==> config.mk <==
export PLATFORM = ihp-sg13g2
export DESIGN_NAME = unit_lit_encoder
export DESIGN_NICKNAME = d
export VERILOG_FILES = /design/src/rtl/unit_lit_encoder.sv
export SDC_FILE = /design/constraint.sdc
export NUM_CORES = 2
export LEC_CHECK = 0
export BUFFER_PORTS_ARGS = -buffer_cell sg13g2_buf_2
export CAP_MARGIN = 10
export CORE_AREA = 20 20 337 340
export CTS_CLUSTER_SIZE = 6
export DETAILED_ROUTE_END_ITERATION = 6
export DIE_AREA = 0 0 357 360
export GPL_ROUTABILITY_DRIVEN = 0
export GPL_TIMING_DRIVEN = 0
export PLACE_DENSITY = 0.91
export SYNTH_ARGS = -nofsm -noshare
export SYNTH_HDL_FRONTEND = slang
export SYNTH_SLANG_ARGS = --single-unit
==> constraint.sdc <==
create_clock -name clk -period 3.05 [get_ports clk]
set_clock_uncertainty 0.05 [all_clocks]
set_input_delay 0.1525 -clock clk [delete_from_list [all_inputs] [get_ports clk]]
set_output_delay 0.1525 -clock clk [all_outputs]
set_load 0.01 [all_outputs]
==> src/rtl/unit_lit_encoder.sv <==
// rtl/unit_lit_encoder.sv - turns unit-assignment mark/value vectors into an ascending stream of signed literals
module unit_lit_encoder #(
    parameter int WIDTH    = 9,
    parameter int MAX_SIZE = 256
) (
    input  logic                clk,
    input  logic                rst_n,
    input  logic                start,
    input  logic [MAX_SIZE-1:0] mark_packed,
    input  logic [MAX_SIZE-1:0] bool_packed,
    input  logic                flush,
    output logic [WIDTH-1:0]    lit_out,
    output logic                lit_valid,
    input  logic                lit_ready,
    output logic                busy,
    output logic                done,
    output logic [WIDTH-1:0]    lit_count
);

    typedef enum logic [1:0] {
        S_IDLE = 2'd0,
        S_SCAN = 2'd1,
        S_EMIT = 2'd2,
        S_DONE = 2'd3
    } state_t;

    state_t              state;
    state_t              state_nxt;
    logic [MAX_SIZE-1:0] pending;
    logic [MAX_SIZE-1:0] val_reg;

    logic [WIDTH-2:0]    low_idx;
    logic                low_val;
    logic                pending_any;
    logic [MAX_SIZE-1:0] pending_rest;
    logic [WIDTH-1:0]    lit_enc;
    logic                accept;

    // Lowest pending variable and its captured value; descending loop so the smallest index wins
    always_comb begin
        low_idx = '0;
        low_val = 1'b0;
        for (int i = MAX_SIZE - 1; i >= 0; i--) begin
            if (pending[i]) begin
                low_idx = i[WIDTH-2:0];
                low_val = val_reg[i];
            end
        end
    end

    // Signed literal for the lowest pending variable; clearing the lowest set bit via x & (x-1)
    always_comb begin
        pending_any  = |pending;
        pending_rest = pending & (pending - MAX_SIZE'(1));
        lit_enc      = low_val ? {1'b0, low_idx} : (WIDTH'(0) - {1'b0, low_idx});
        accept       = lit_valid && lit_ready;
    end

    // State register
    always_ff @(posedge clk or negedge rst_n) begin
        if (!rst_n) begin
            state <= S_IDLE;
        end else begin
            state <= state_nxt;
        end
    end

    // Next-state logic; flush overrides every transition
    always_comb begin
        state_nxt = state;
        case (state)
            S_IDLE: if (start) state_nxt = S_SCAN;
            S_SCAN: state_nxt = pending_any ? S_EMIT : S_DONE;
            S_EMIT: if (accept && !pending_any) state_nxt = S_DONE;
            S_DONE: state_nxt = S_IDLE;
            default: state_nxt = S_IDLE;
        endcase
        if (flush) state_nxt = S_IDLE;
    end

    // Status outputs decoded from state
    always_comb begin
        busy = (state != S_IDLE);
        done = (state == S_DONE);
    end

    // Datapath: vector capture, literal load on scan/accept, accepted-literal counter
    always_ff @(posedge clk or negedge rst_n) begin
        if (!rst_n) begin
            pending   <= '0;
            val_reg   <= '0;
            lit_out   <= '0;
            lit_valid <= 1'b0;
            lit_count <= '0;
        end else if (flush) begin
            pending   <= '0;
            lit_valid <= 1'b0;
        end else begin
            case (state)
                S_IDLE: begin
                    if (start) begin
                        pending   <= mark_packed & ~MAX_SIZE'(1);
                        val_reg   <= bool_packed;
                        lit_count <= '0;
                    end
                end
                S_SCAN: begin
                    if (pending_any) begin
                        lit_out   <= lit_enc;
                        lit_valid <= 1'b1;
                        pending   <= pending_rest;
                    end
                end
                S_EMIT: begin
                    if (accept) begin
                        lit_count <= lit_count + WIDTH'(1);
                        if (pending_any) begin
                            lit_out <= lit_enc;
                            pending <= pending_rest;
                        end else begin
                            lit_valid <= 1'b0;
                        end
                    end
                end
                default: ;
            endcase
        end
    end

endmodule
==> ihp-sg13g2_excerpts/config.mk <==
# From ihp-sg13g2/config.mk (excerpt)
# The design's config.mk overrides what is set with ?=.
export DONT_USE_CELLS += \
sg13g2_lgcp_1 \
sg13g2_sighold \
sg13g2_slgcp_1 \
sg13g2_dfrbp_2
export IO_PLACER_V ?= Metal2
export IO_PLACER_H ?= Metal3
export MIN_ROUTING_LAYER    ?= Metal2
export MAX_ROUTING_LAYER    ?= Metal5
==> ihp-sg13g2_excerpts/tech.lef <==
# From ihp-sg13g2/lef/sg13g2_tech.lef (excerpt)
LAYER Metal1
  TYPE ROUTING ;
  DIRECTION HORIZONTAL ;
  PITCH 0.42 ;
  WIDTH 0.16 ;
END Metal1
LAYER Metal2
  TYPE ROUTING ;
  DIRECTION VERTICAL ;
  PITCH 0.48 ;
  WIDTH 0.20 ;
END Metal2
LAYER Metal3
  TYPE ROUTING ;
  DIRECTION HORIZONTAL ;
  PITCH 0.42 ;
  WIDTH 0.20 ;
END Metal3
LAYER Metal4
  TYPE ROUTING ;
  DIRECTION VERTICAL ;
  PITCH 0.48 ;
  WIDTH 0.20 ;
END Metal4
LAYER Metal5
  TYPE ROUTING ;
  DIRECTION HORIZONTAL ;
  PITCH 0.42 ;
  WIDTH 0.20 ;
END Metal5
# From ihp-sg13g2/lef/sg13g2_stdcell.lef (excerpt)
SITE CoreSite
  CLASS CORE ;
  SIZE 0.48 BY 3.78 ;
END CoreSite
==> ihp-sg13g2_excerpts/setRC.tcl <==
# From ihp-sg13g2/setRC.tcl (excerpt)
# Resistance in kohm and capacitance in pF, per um of wire. Final timing uses extracted values instead.
set_layer_rc -layer Metal2 -resistance 2.53519E-03 -capacitance 1.69121E-04
set_layer_rc -layer Metal3 -resistance 1.54329E-03 -capacitance 1.82832E-04
set_layer_rc -layer Metal4 -resistance 6.31424E-04 -capacitance 1.66454E-04
set_layer_rc -layer Metal5 -resistance 6.84051E-04 -capacitance 8.57431E-05
set_wire_rc -signal -resistance 2.07259E-03 -capacitance 1.73072E-04
set_wire_rc -clock -resistance 2.48603E-03 -capacitance 1.44812E-04
==> ihp-sg13g2_excerpts/cells.lib <==
/* An excerpt, not the whole library; the values are those that the flow read. Cells: for some kinds
   of gate, the type with the most total area after synthesis. Some cells of the worst setup path
   after layout are included. Some of that path's arcs have their delay table, with only the index
   points near the path's slews and loads. The other tables are samples, cut to their first index
   points. Other cells, attributes and tables are omitted. */
/* ihp-sg13g2/lib/sg13g2_stdcell_typ_1p20V_25C.lib */
library (sg13g2_stdcell_typ_1p20V_25C) {
  delay_model : table_lookup;
  capacitive_load_unit (1,pf);
  leakage_power_unit : "1pW";
  time_unit : "1ns";
  voltage_unit : "1V";
  input_threshold_pct_fall : 50;
  input_threshold_pct_rise : 50;
  nom_temperature : 25;
  nom_voltage : 1.2;
  output_threshold_pct_fall : 50;
  output_threshold_pct_rise : 50;
  slew_lower_threshold_pct_fall : 20;
  slew_lower_threshold_pct_rise : 20;
  slew_upper_threshold_pct_fall : 80;
  slew_upper_threshold_pct_rise : 80;
  operating_conditions (sg13g2_stdcell_typ_1p20V_25C) {
    process : 1;
    temperature : 25;
    voltage : 1.2;
  }
  power_lut_template (POWER_7x7ds1) {
    variable_1 : input_transition_time;
    variable_2 : total_output_net_capacitance;
  }
  lu_table_template (TIMING_DELAY_7x7ds1) {
    variable_1 : input_net_transition;
    variable_2 : total_output_net_capacitance;
  }
  power_lut_template (passive_POWER_7x1ds1) {
    variable_1 : input_transition_time;
  }
  cell (sg13g2_a21oi_1) {
    area : 9.072;
    cell_leakage_power : 114.477;
    pin (Y) {
      direction : "output";
      function : "!((A1*A2)+B1)";
      max_capacitance : 0.3;
    }
    pin (A1) {
      direction : "input";
      capacitance : 0.00301392;
    }
    pin (A2) {
      direction : "input";
      capacitance : 0.00304949;
    }
    pin (B1) {
      direction : "input";
      capacitance : 0.00287829;
    }
  }
  cell (sg13g2_buf_2) {
    area : 9.072;
    pin (X) {
      direction : "output";
      function : "A";
      max_capacitance : 0.6;
      timing () {
        related_pin : "A";
        timing_sense : positive_unate;
        timing_type : combinational;
        cell_fall (TIMING_DELAY_7x7ds1) {
          index_1 ("0.0186, 0.0966");
          index_2 ("0.001, 0.0468, 0.078");
          values ( \
            "0.0610477, 0.122568, 0.157706", \
            "0.0973287, 0.160149, 0.195372" \
          );
        }
      }
    }
    pin (A) {
      direction : "input";
      capacitance : 0.00261926;
    }
  }
  cell (sg13g2_dfrbpq_1) {
    area : 48.9888;
    cell_leakage_power : 510.516;
    pin (Q) {
      direction : "output";
      function : "IQ";
      max_capacitance : 0.3;
      timing () {
        related_pin : "CLK";
        timing_sense : non_unate;
        timing_type : rising_edge;
        cell_fall (TIMING_DELAY_7x7ds1) {
          index_1 ("0.0186, 0.0966");
          index_2 ("0.001, 0.0234");
          values ( \
            "0.154285, 0.209118", \
            "0.191894, 0.246853" \
          );
        }
      }
    }
    pin (CLK) {
      direction : "input";
      capacitance : 0.00276968;
      internal_power () {
        rise_power (passive_POWER_7x1ds1) {
          index_1 ("0.0186, 0.0966");
          values ( \
            "0.0110468, 0.0106605" \
          );
        }
      }
    }
    pin (D) {
      direction : "input";
      capacitance : 0.00141962;
    }
    pin (RESET_B) {
      direction : "input";
      capacitance : 0.00508666;
    }
    ff (IQ,IQN) {
      clear : "RESET_B'";
      clocked_on : "CLK";
      next_state : "D";
    }
  }
  cell (sg13g2_inv_1) {
    area : 5.4432;
    pin (Y) {
      direction : "output";
      function : "!(A)";
      max_capacitance : 0.3;
      timing () {
        related_pin : "A";
        timing_sense : negative_unate;
        timing_type : combinational;
        cell_fall (TIMING_DELAY_7x7ds1) {
          index_1 ("0.0186, 0.0966, 0.174");
          index_2 ("0.001, 0.0234, 0.039");
          values ( \
            "0.0198838, 0.0721482, 0.106608", \
            "0.0396842, 0.11785, 0.155482", \
            "0.0504068, 0.151895, 0.196172" \
          );
        }
      }
    }
    pin (A) {
      direction : "input";
      capacitance : 0.00286745;
    }
  }
  cell (sg13g2_mux2_1) {
    area : 18.144;
    cell_leakage_power : 246.339;
    pin (X) {
      direction : "output";
      function : "(!S*A0)+(S*A1)";
      max_capacitance : 0.3;
      internal_power () {
        related_pin : "S";
        rise_power (POWER_7x7ds1) {
          index_1 ("0.0186, 0.0966, 0.174");
          index_2 ("0.001, 0.0234, 0.039");
          values ( \
            "0.00907677, 0.00945737, 0.00948487", \
            "0.00898543, 0.00934673, 0.00940513", \
            "0.00895423, 0.00924473, 0.00930633" \
          );
        }
      }
    }
    pin (A0) {
      direction : "input";
      capacitance : 0.00278055;
    }
    pin (A1) {
      direction : "input";
      capacitance : 0.00288461;
    }
    pin (S) {
      direction : "input";
      capacitance : 0.00505031;
    }
  }
  cell (sg13g2_nand3_1) {
    area : 9.072;
    pin (Y) {
      direction : "output";
      function : "!(A*B*C)";
      max_capacitance : 0.3;
      timing () {
        related_pin : "A";
        timing_sense : negative_unate;
        timing_type : combinational;
        cell_fall (TIMING_DELAY_7x7ds1) {
          index_1 ("0.0186, 0.0966");
          index_2 ("0.001, 0.0234");
          values ( \
            "0.0439296, 0.180243", \
            "0.0694206, 0.217081" \
          );
        }
      }
    }
    pin (A) {
      direction : "input";
      capacitance : 0.00287977;
    }
    pin (B) {
      direction : "input";
      capacitance : 0.00300949;
    }
    pin (C) {
      direction : "input";
      capacitance : 0.00297917;
    }
  }
  cell (sg13g2_o21ai_1) {
    area : 9.072;
    cell_leakage_power : 126.64;
    pin (Y) {
      direction : "output";
      function : "!((A1+A2)*B1)";
      max_capacitance : 0.3;
    }
    pin (A1) {
      direction : "input";
      capacitance : 0.00337155;
    }
    pin (A2) {
      direction : "input";
      capacitance : 0.0033406;
    }
    pin (B1) {
      direction : "input";
      capacitance : 0.00320963;
    }
  }
}
==> The excerpt's cells in the synthesized netlist <==
{ "synth_cell_usage": {"columns": ["cell_type", "count", "area_um2"], "rows": [
  ["dfrbpq_1", 531, 26013.1],
  ["mux2_1", 244, 4427.1],
  ["o21ai_1", 486, 4409.0],
  ["a21oi_1", 220, 1995.8],
  ["inv_1", 348, 1894.2],
  ["buf_2", 112, 1016.1],
  ["nand3_1", 68, 616.9],
  ["types not in the excerpt (28)", 1733, 17324.5],
  ["all cells", 3742, 57696.7]
]} }

==> Slew, load and delay along the final worst setup path <==
Loads are pin plus wire capacitance. Wire resistance can move a delay away from a plain table lookup.
{ "layout_path_start": {"path_kind": "register to register", "launch_clock_arrival_ns": 0.3406} }
{ "layout_arcs": {"columns": ["cell_type", "pins", "edges", "wire_delay_in_ns", "in_slew_ns", "fanout", "load_pF", "arc_delay_ns"], "rows": [
  ["dfrbpq_1", "CLK to Q", "rise to fall", 0.0000, 0.0226, 1, 0.0049, 0.1657],
  ["buf_4", "A to X", "fall to fall", 0.0000, 0.0248, 2, 0.0077, 0.0700],
  ["buf_2", "A to X", "fall to fall", 0.0000, 0.0213, 8, 0.0473, 0.1241],
  ["or4_1", "C to X", "fall to fall", 0.0005, 0.0814, 1, 0.0105, 0.2237],
  ["buf_2", "A to X", "fall to fall", 0.0002, 0.0645, 3, 0.0106, 0.0954],
  ["nand2b_1", "A_N to Y", "fall to fall", 0.0001, 0.0300, 1, 0.0044, 0.0819],
  ["buf_4", "A to X", "fall to fall", 0.0000, 0.0596, 6, 0.0430, 0.1112],
  ["nor4_2", "C to Y", "fall to rise", 0.0004, 0.0470, 1, 0.0123, 0.1682],
  ["buf_8", "A to X", "rise to rise", 0.0002, 0.1667, 3, 0.0284, 0.1269],
  ["buf_2", "A to X", "rise to rise", 0.0010, 0.0337, 2, 0.0104, 0.0778],
  ["nand4_1", "A to Y", "rise to fall", 0.0001, 0.0327, 1, 0.0107, 0.1400],
  ["buf_4", "A to X", "fall to fall", 0.0002, 0.1616, 5, 0.0376, 0.1465],
  ["or4_1", "C to X", "fall to fall", 0.0014, 0.0464, 1, 0.0154, 0.2310],
  ["buf_8", "A to X", "fall to fall", 0.0003, 0.0825, 3, 0.0286, 0.1031],
  ["buf_4", "A to X", "fall to fall", 0.0003, 0.0277, 8, 0.0619, 0.1083],
  ["nor2_2", "B to Y", "fall to rise", 0.0010, 0.0613, 1, 0.0104, 0.0739],
  ["buf_8", "A to X", "rise to rise", 0.0001, 0.0647, 7, 0.0387, 0.0930],
  ["nand3_1", "A to Y", "rise to fall", 0.0005, 0.0334, 1, 0.0063, 0.0814],
  ["buf_4", "A to X", "fall to fall", 0.0001, 0.0877, 2, 0.0190, 0.1081],
  ["buf_1", "A to X", "fall to fall", 0.0003, 0.0307, 2, 0.0100, 0.0800],
  ["nor2b_1", "A to Y", "fall to rise", 0.0001, 0.0398, 1, 0.0129, 0.1139],
  ["o21ai_1", "A2 to Y", "rise to fall", 0.0003, 0.1231, 1, 0.0172, 0.1476],
  ["a22oi_1", "B1 to Y", "fall to rise", 0.0005, 0.1383, 1, 0.0078, 0.1425],
  ["inv_1", "A to Y", "rise to fall", 0.0001, 0.1160, 1, 0.0047, 0.0562]
]} }
{ "layout_path_end": {"t_arrival_ns": 3.2190, "t_required_ns": 3.2237, "slack_ns": 0.0047} }

==> results.cfg <==
[run_status]
outcome = finished, violations left
violations = max-fanout violations

[timing]
drv_fanout = 1
period_minus_slack_ns = 3.05
setup_viol = 0
finalHoldViolCount = 0
slew_violations = 0
fmax_mhz = 328
relSlewSlack = 0.661
fin_ws_ns = 0.00472
period_share = 0.998
tightest_slew_ns = 0.851

[global_route]
grt_pass1_wl_um = 314000
overflow = 0
grtUsagemetal3 = 0.325
grt_max_degree = 17
grtUsageTotal = 0.219
grt_use_metal2 = 0.504
grtUsagemetal4 = 0.0606
grt_pass1_vias = 36174
antenna_found_initial = 1
grt-busiest-layer = Metal2

[routing]
totalWireLength_um = 228000
first_pass_iters = 5
drtIter0Drc = 4969
drc = 0
metal3_length_um = 92100
wl_per_cell_um = 43.7
antenna_left = 0
vias = 39655
via_per_inst = 7.60
wl_metal4_um = 38800
wl_metal2_um = 91200

[worst_hold_path]
worstHoldStart = flush
min_to = state[0]$_DFFE_PN0P_
hp-class = in2reg
hold_depth = 3

[setup_path]
cp_max_fo = 8
arrival_ns = 3.22
critPathLaunchType = flop
crit_path_end_kind = flop
crit_required_ns = 3.22
r2r_slack_ns = 0.005
r2r_end = pending[237]$_DFFE_PN0P_
path_class = reg2reg
r2r_start = pending[20]$_DFFE_PN0P_
worst_r2r_path_depth = 23

[clock_network]
numCtsBuffers = 106
cts_htree_levels = 4
cts.sinks = 531
clockRootBuffer = buf_16
clk_latency_ns = 0.35
cts_tree = built
clk_pin_slew_ns = 0.02
clockBufferDepth = 3

[finish]
fin_util = 0.791
areaGrowthSynthToFinish_pct = 36.2
drive_gt1_frac = 0.181
fin_nets = 5725
design_area_um2 = 78600

[power]
p_per_area_nw_per_um2 = 313
leakage_uw = 2.14
vdd_drop_max_mv = 8.59

[synth]
syn_nets = 4259
netlist_instances = 3742
avgSynthCellArea_um2 = 15.4
ys.flop_type = dfrbpq_1
synth_area_um2 = 57700
ys_warn_count = 1
synth_seq_cells = 531
ys_seq_area_frac = 0.451
yosysUniqueCellTypes = 35

[floorplanning]
start_util = 0.581
rows = 83
io_pins = 538
core_um2 = 99400
die_h_um = 360
nWellTaps = 0
die_area_um2 = 129000
die_w_um = 357

[place]
hpwl_um = 143000
pre_cts_ws_ns = -0.704
io_buffers = 534
dpl_cell_area_um2 = 64500

[flow_run]
drv_cap = 0
placed cells by master, fill, tap and decap left out, types with 114 or more instances in the layout:
master	instances
dlygate4sd3_1	510
mux2_1	244
buf_2	670
a22oi_1	175
nor2b_1	133
dfrbpq_1	531
buf_16	114
nand2_1	164
o21ai_1	486
inv_1	348
a21oi_1	219
buf_1	531
nor2_1	228
metrics by stage:
step	setup TNS, ns	power [µW]	hold WS, ns	instances
after detailed placement	-63.61	15500	0.245	4539
final	0	24600	0.0976	5215
after floorplan	0	13900	0.198	3742
after CTS	0	23800	0.0187	5169
after global placement	-1865.00	15400	0.221	4276
after global routing	-0.465	25100	0.0496	5215
synth_stat cells, types with 51 or more instances:
library cell  count  area (µm²)
buf_1           255        1850
o21ai_1         486        4410
mux2_1          244        4430
nor4_1           87         947
nand2_1         164        1190
a221oi_1         67         973
nor2b_1         134        1220
inv_1           348        1890
nand4_1          51         555
nand2b_1         77         699
a22oi_1         175        1900
a21oi_1         220        2000
nand3_1          68         617
buf_2           112        1020
or2_1            71         644
nor3_1          112        1020
dfrbpq_1        531       26000
nor2_1          229        1660
worst max-delay path by stage:
stage                             start                        to  slack (ns)  depth (start not counted)
6_report        pending[20]$_DFFE_PN0P_  pending[237]$_DFFE_PN0P_       0.005                         23
4_1_cts        pending[210]$_DFFE_PN0P_  pending[231]$_DFFE_PN0P_       0.004                         19
3_3_place_gp                      rst_n   val_reg[66]$_DFFE_PN0P_       -3.87                          1
5_1_grt          pending[1]$_DFFE_PN0P_  pending[237]$_DFFE_PN0P_       -0.08                         22
2_1_floorplan   pending[23]$_DFFE_PN0P_  pending[242]$_DFFE_PN0P_        0.78                         18
3_5_place_dp    pending[23]$_DFFE_PN0P_  pending[115]$_DFFE_PN0P_       -0.70                         23
area by class of cell:
| cell class | instances | area (µm²) |
|---|---|---|
| inverters | 348 | 1890 |
| multi-input cells | 2433 | 25900 |
| clock buffers | 114 | 5150 |
| flip-flops and latches | 531 | 26000 |
| fillers | 3370 | 20800 |
| diodes | 1 | 5.44 |
| repair buffers | 1358 | 15600 |
| plain buffers | 430 | 4050 |
per-layer routing:
layer,up-vias,part of all wire
Metal2,18149,0.40
Metal3,4711,0.40
Metal4,495,0.17
Metal5,-,0.025
Metal1,16300,-
critical path, cell delays in order, from the launching register on:
cell      delay (ns)
dfrbpq_1        0.17
buf_4           0.07
buf_2           0.12
or4_1           0.22
buf_2           0.10
nand2b_1        0.08
buf_4           0.11
nor4_2          0.17
buf_8           0.13
buf_2           0.08
nand4_1         0.14
buf_4           0.15
or4_1           0.23
buf_8           0.10
buf_4           0.11
nor2_2          0.07
buf_8           0.09
nand3_1         0.08
buf_4           0.11
buf_1           0.08
nor2b_1         0.11
o21ai_1         0.15
a22oi_1         0.14
inv_1           0.06
power breakdown:
part / internal (µW) / total (µW) / switching (µW)
Clock: 5390 / 8070 / 2680
Sequential: 10800 / 11300 / 502
Combinational: 2250 / 5220 / 2970
Total: 18500 / 24600 / 6150
kinds of logic (layout without fill, tap and decap cells):
| logic type | after synthesis | after routing | share of synthesized area |
|---|---|---|---|
| AO/OA/AOI/OAI | 995 | 995 | 0.171 |
| XOR/XNOR | 8 | 8 | 0.00201 |
| buffers and inverters | 778 | 2250 | 0.103 |
| flip-flops | 531 | 531 | 0.451 |
| multiplexers | 244 | 244 | 0.0767 |
| other | 0 | 1 | 0 |
| AND/OR/NAND/NOR | 1186 | 1186 | 0.197 |
what timing repair did:
action	4_1_cts	5_1_grt
setup buffers	6	45
endpoints found under the hold margin	510	0
gates cloned	0	0
hold buffers	510	0
endpoints found under the setup margin	168	206
pin swaps	2	28
resized for setup	29	22
No activity file was read; power rests on OpenSTA's default activity.
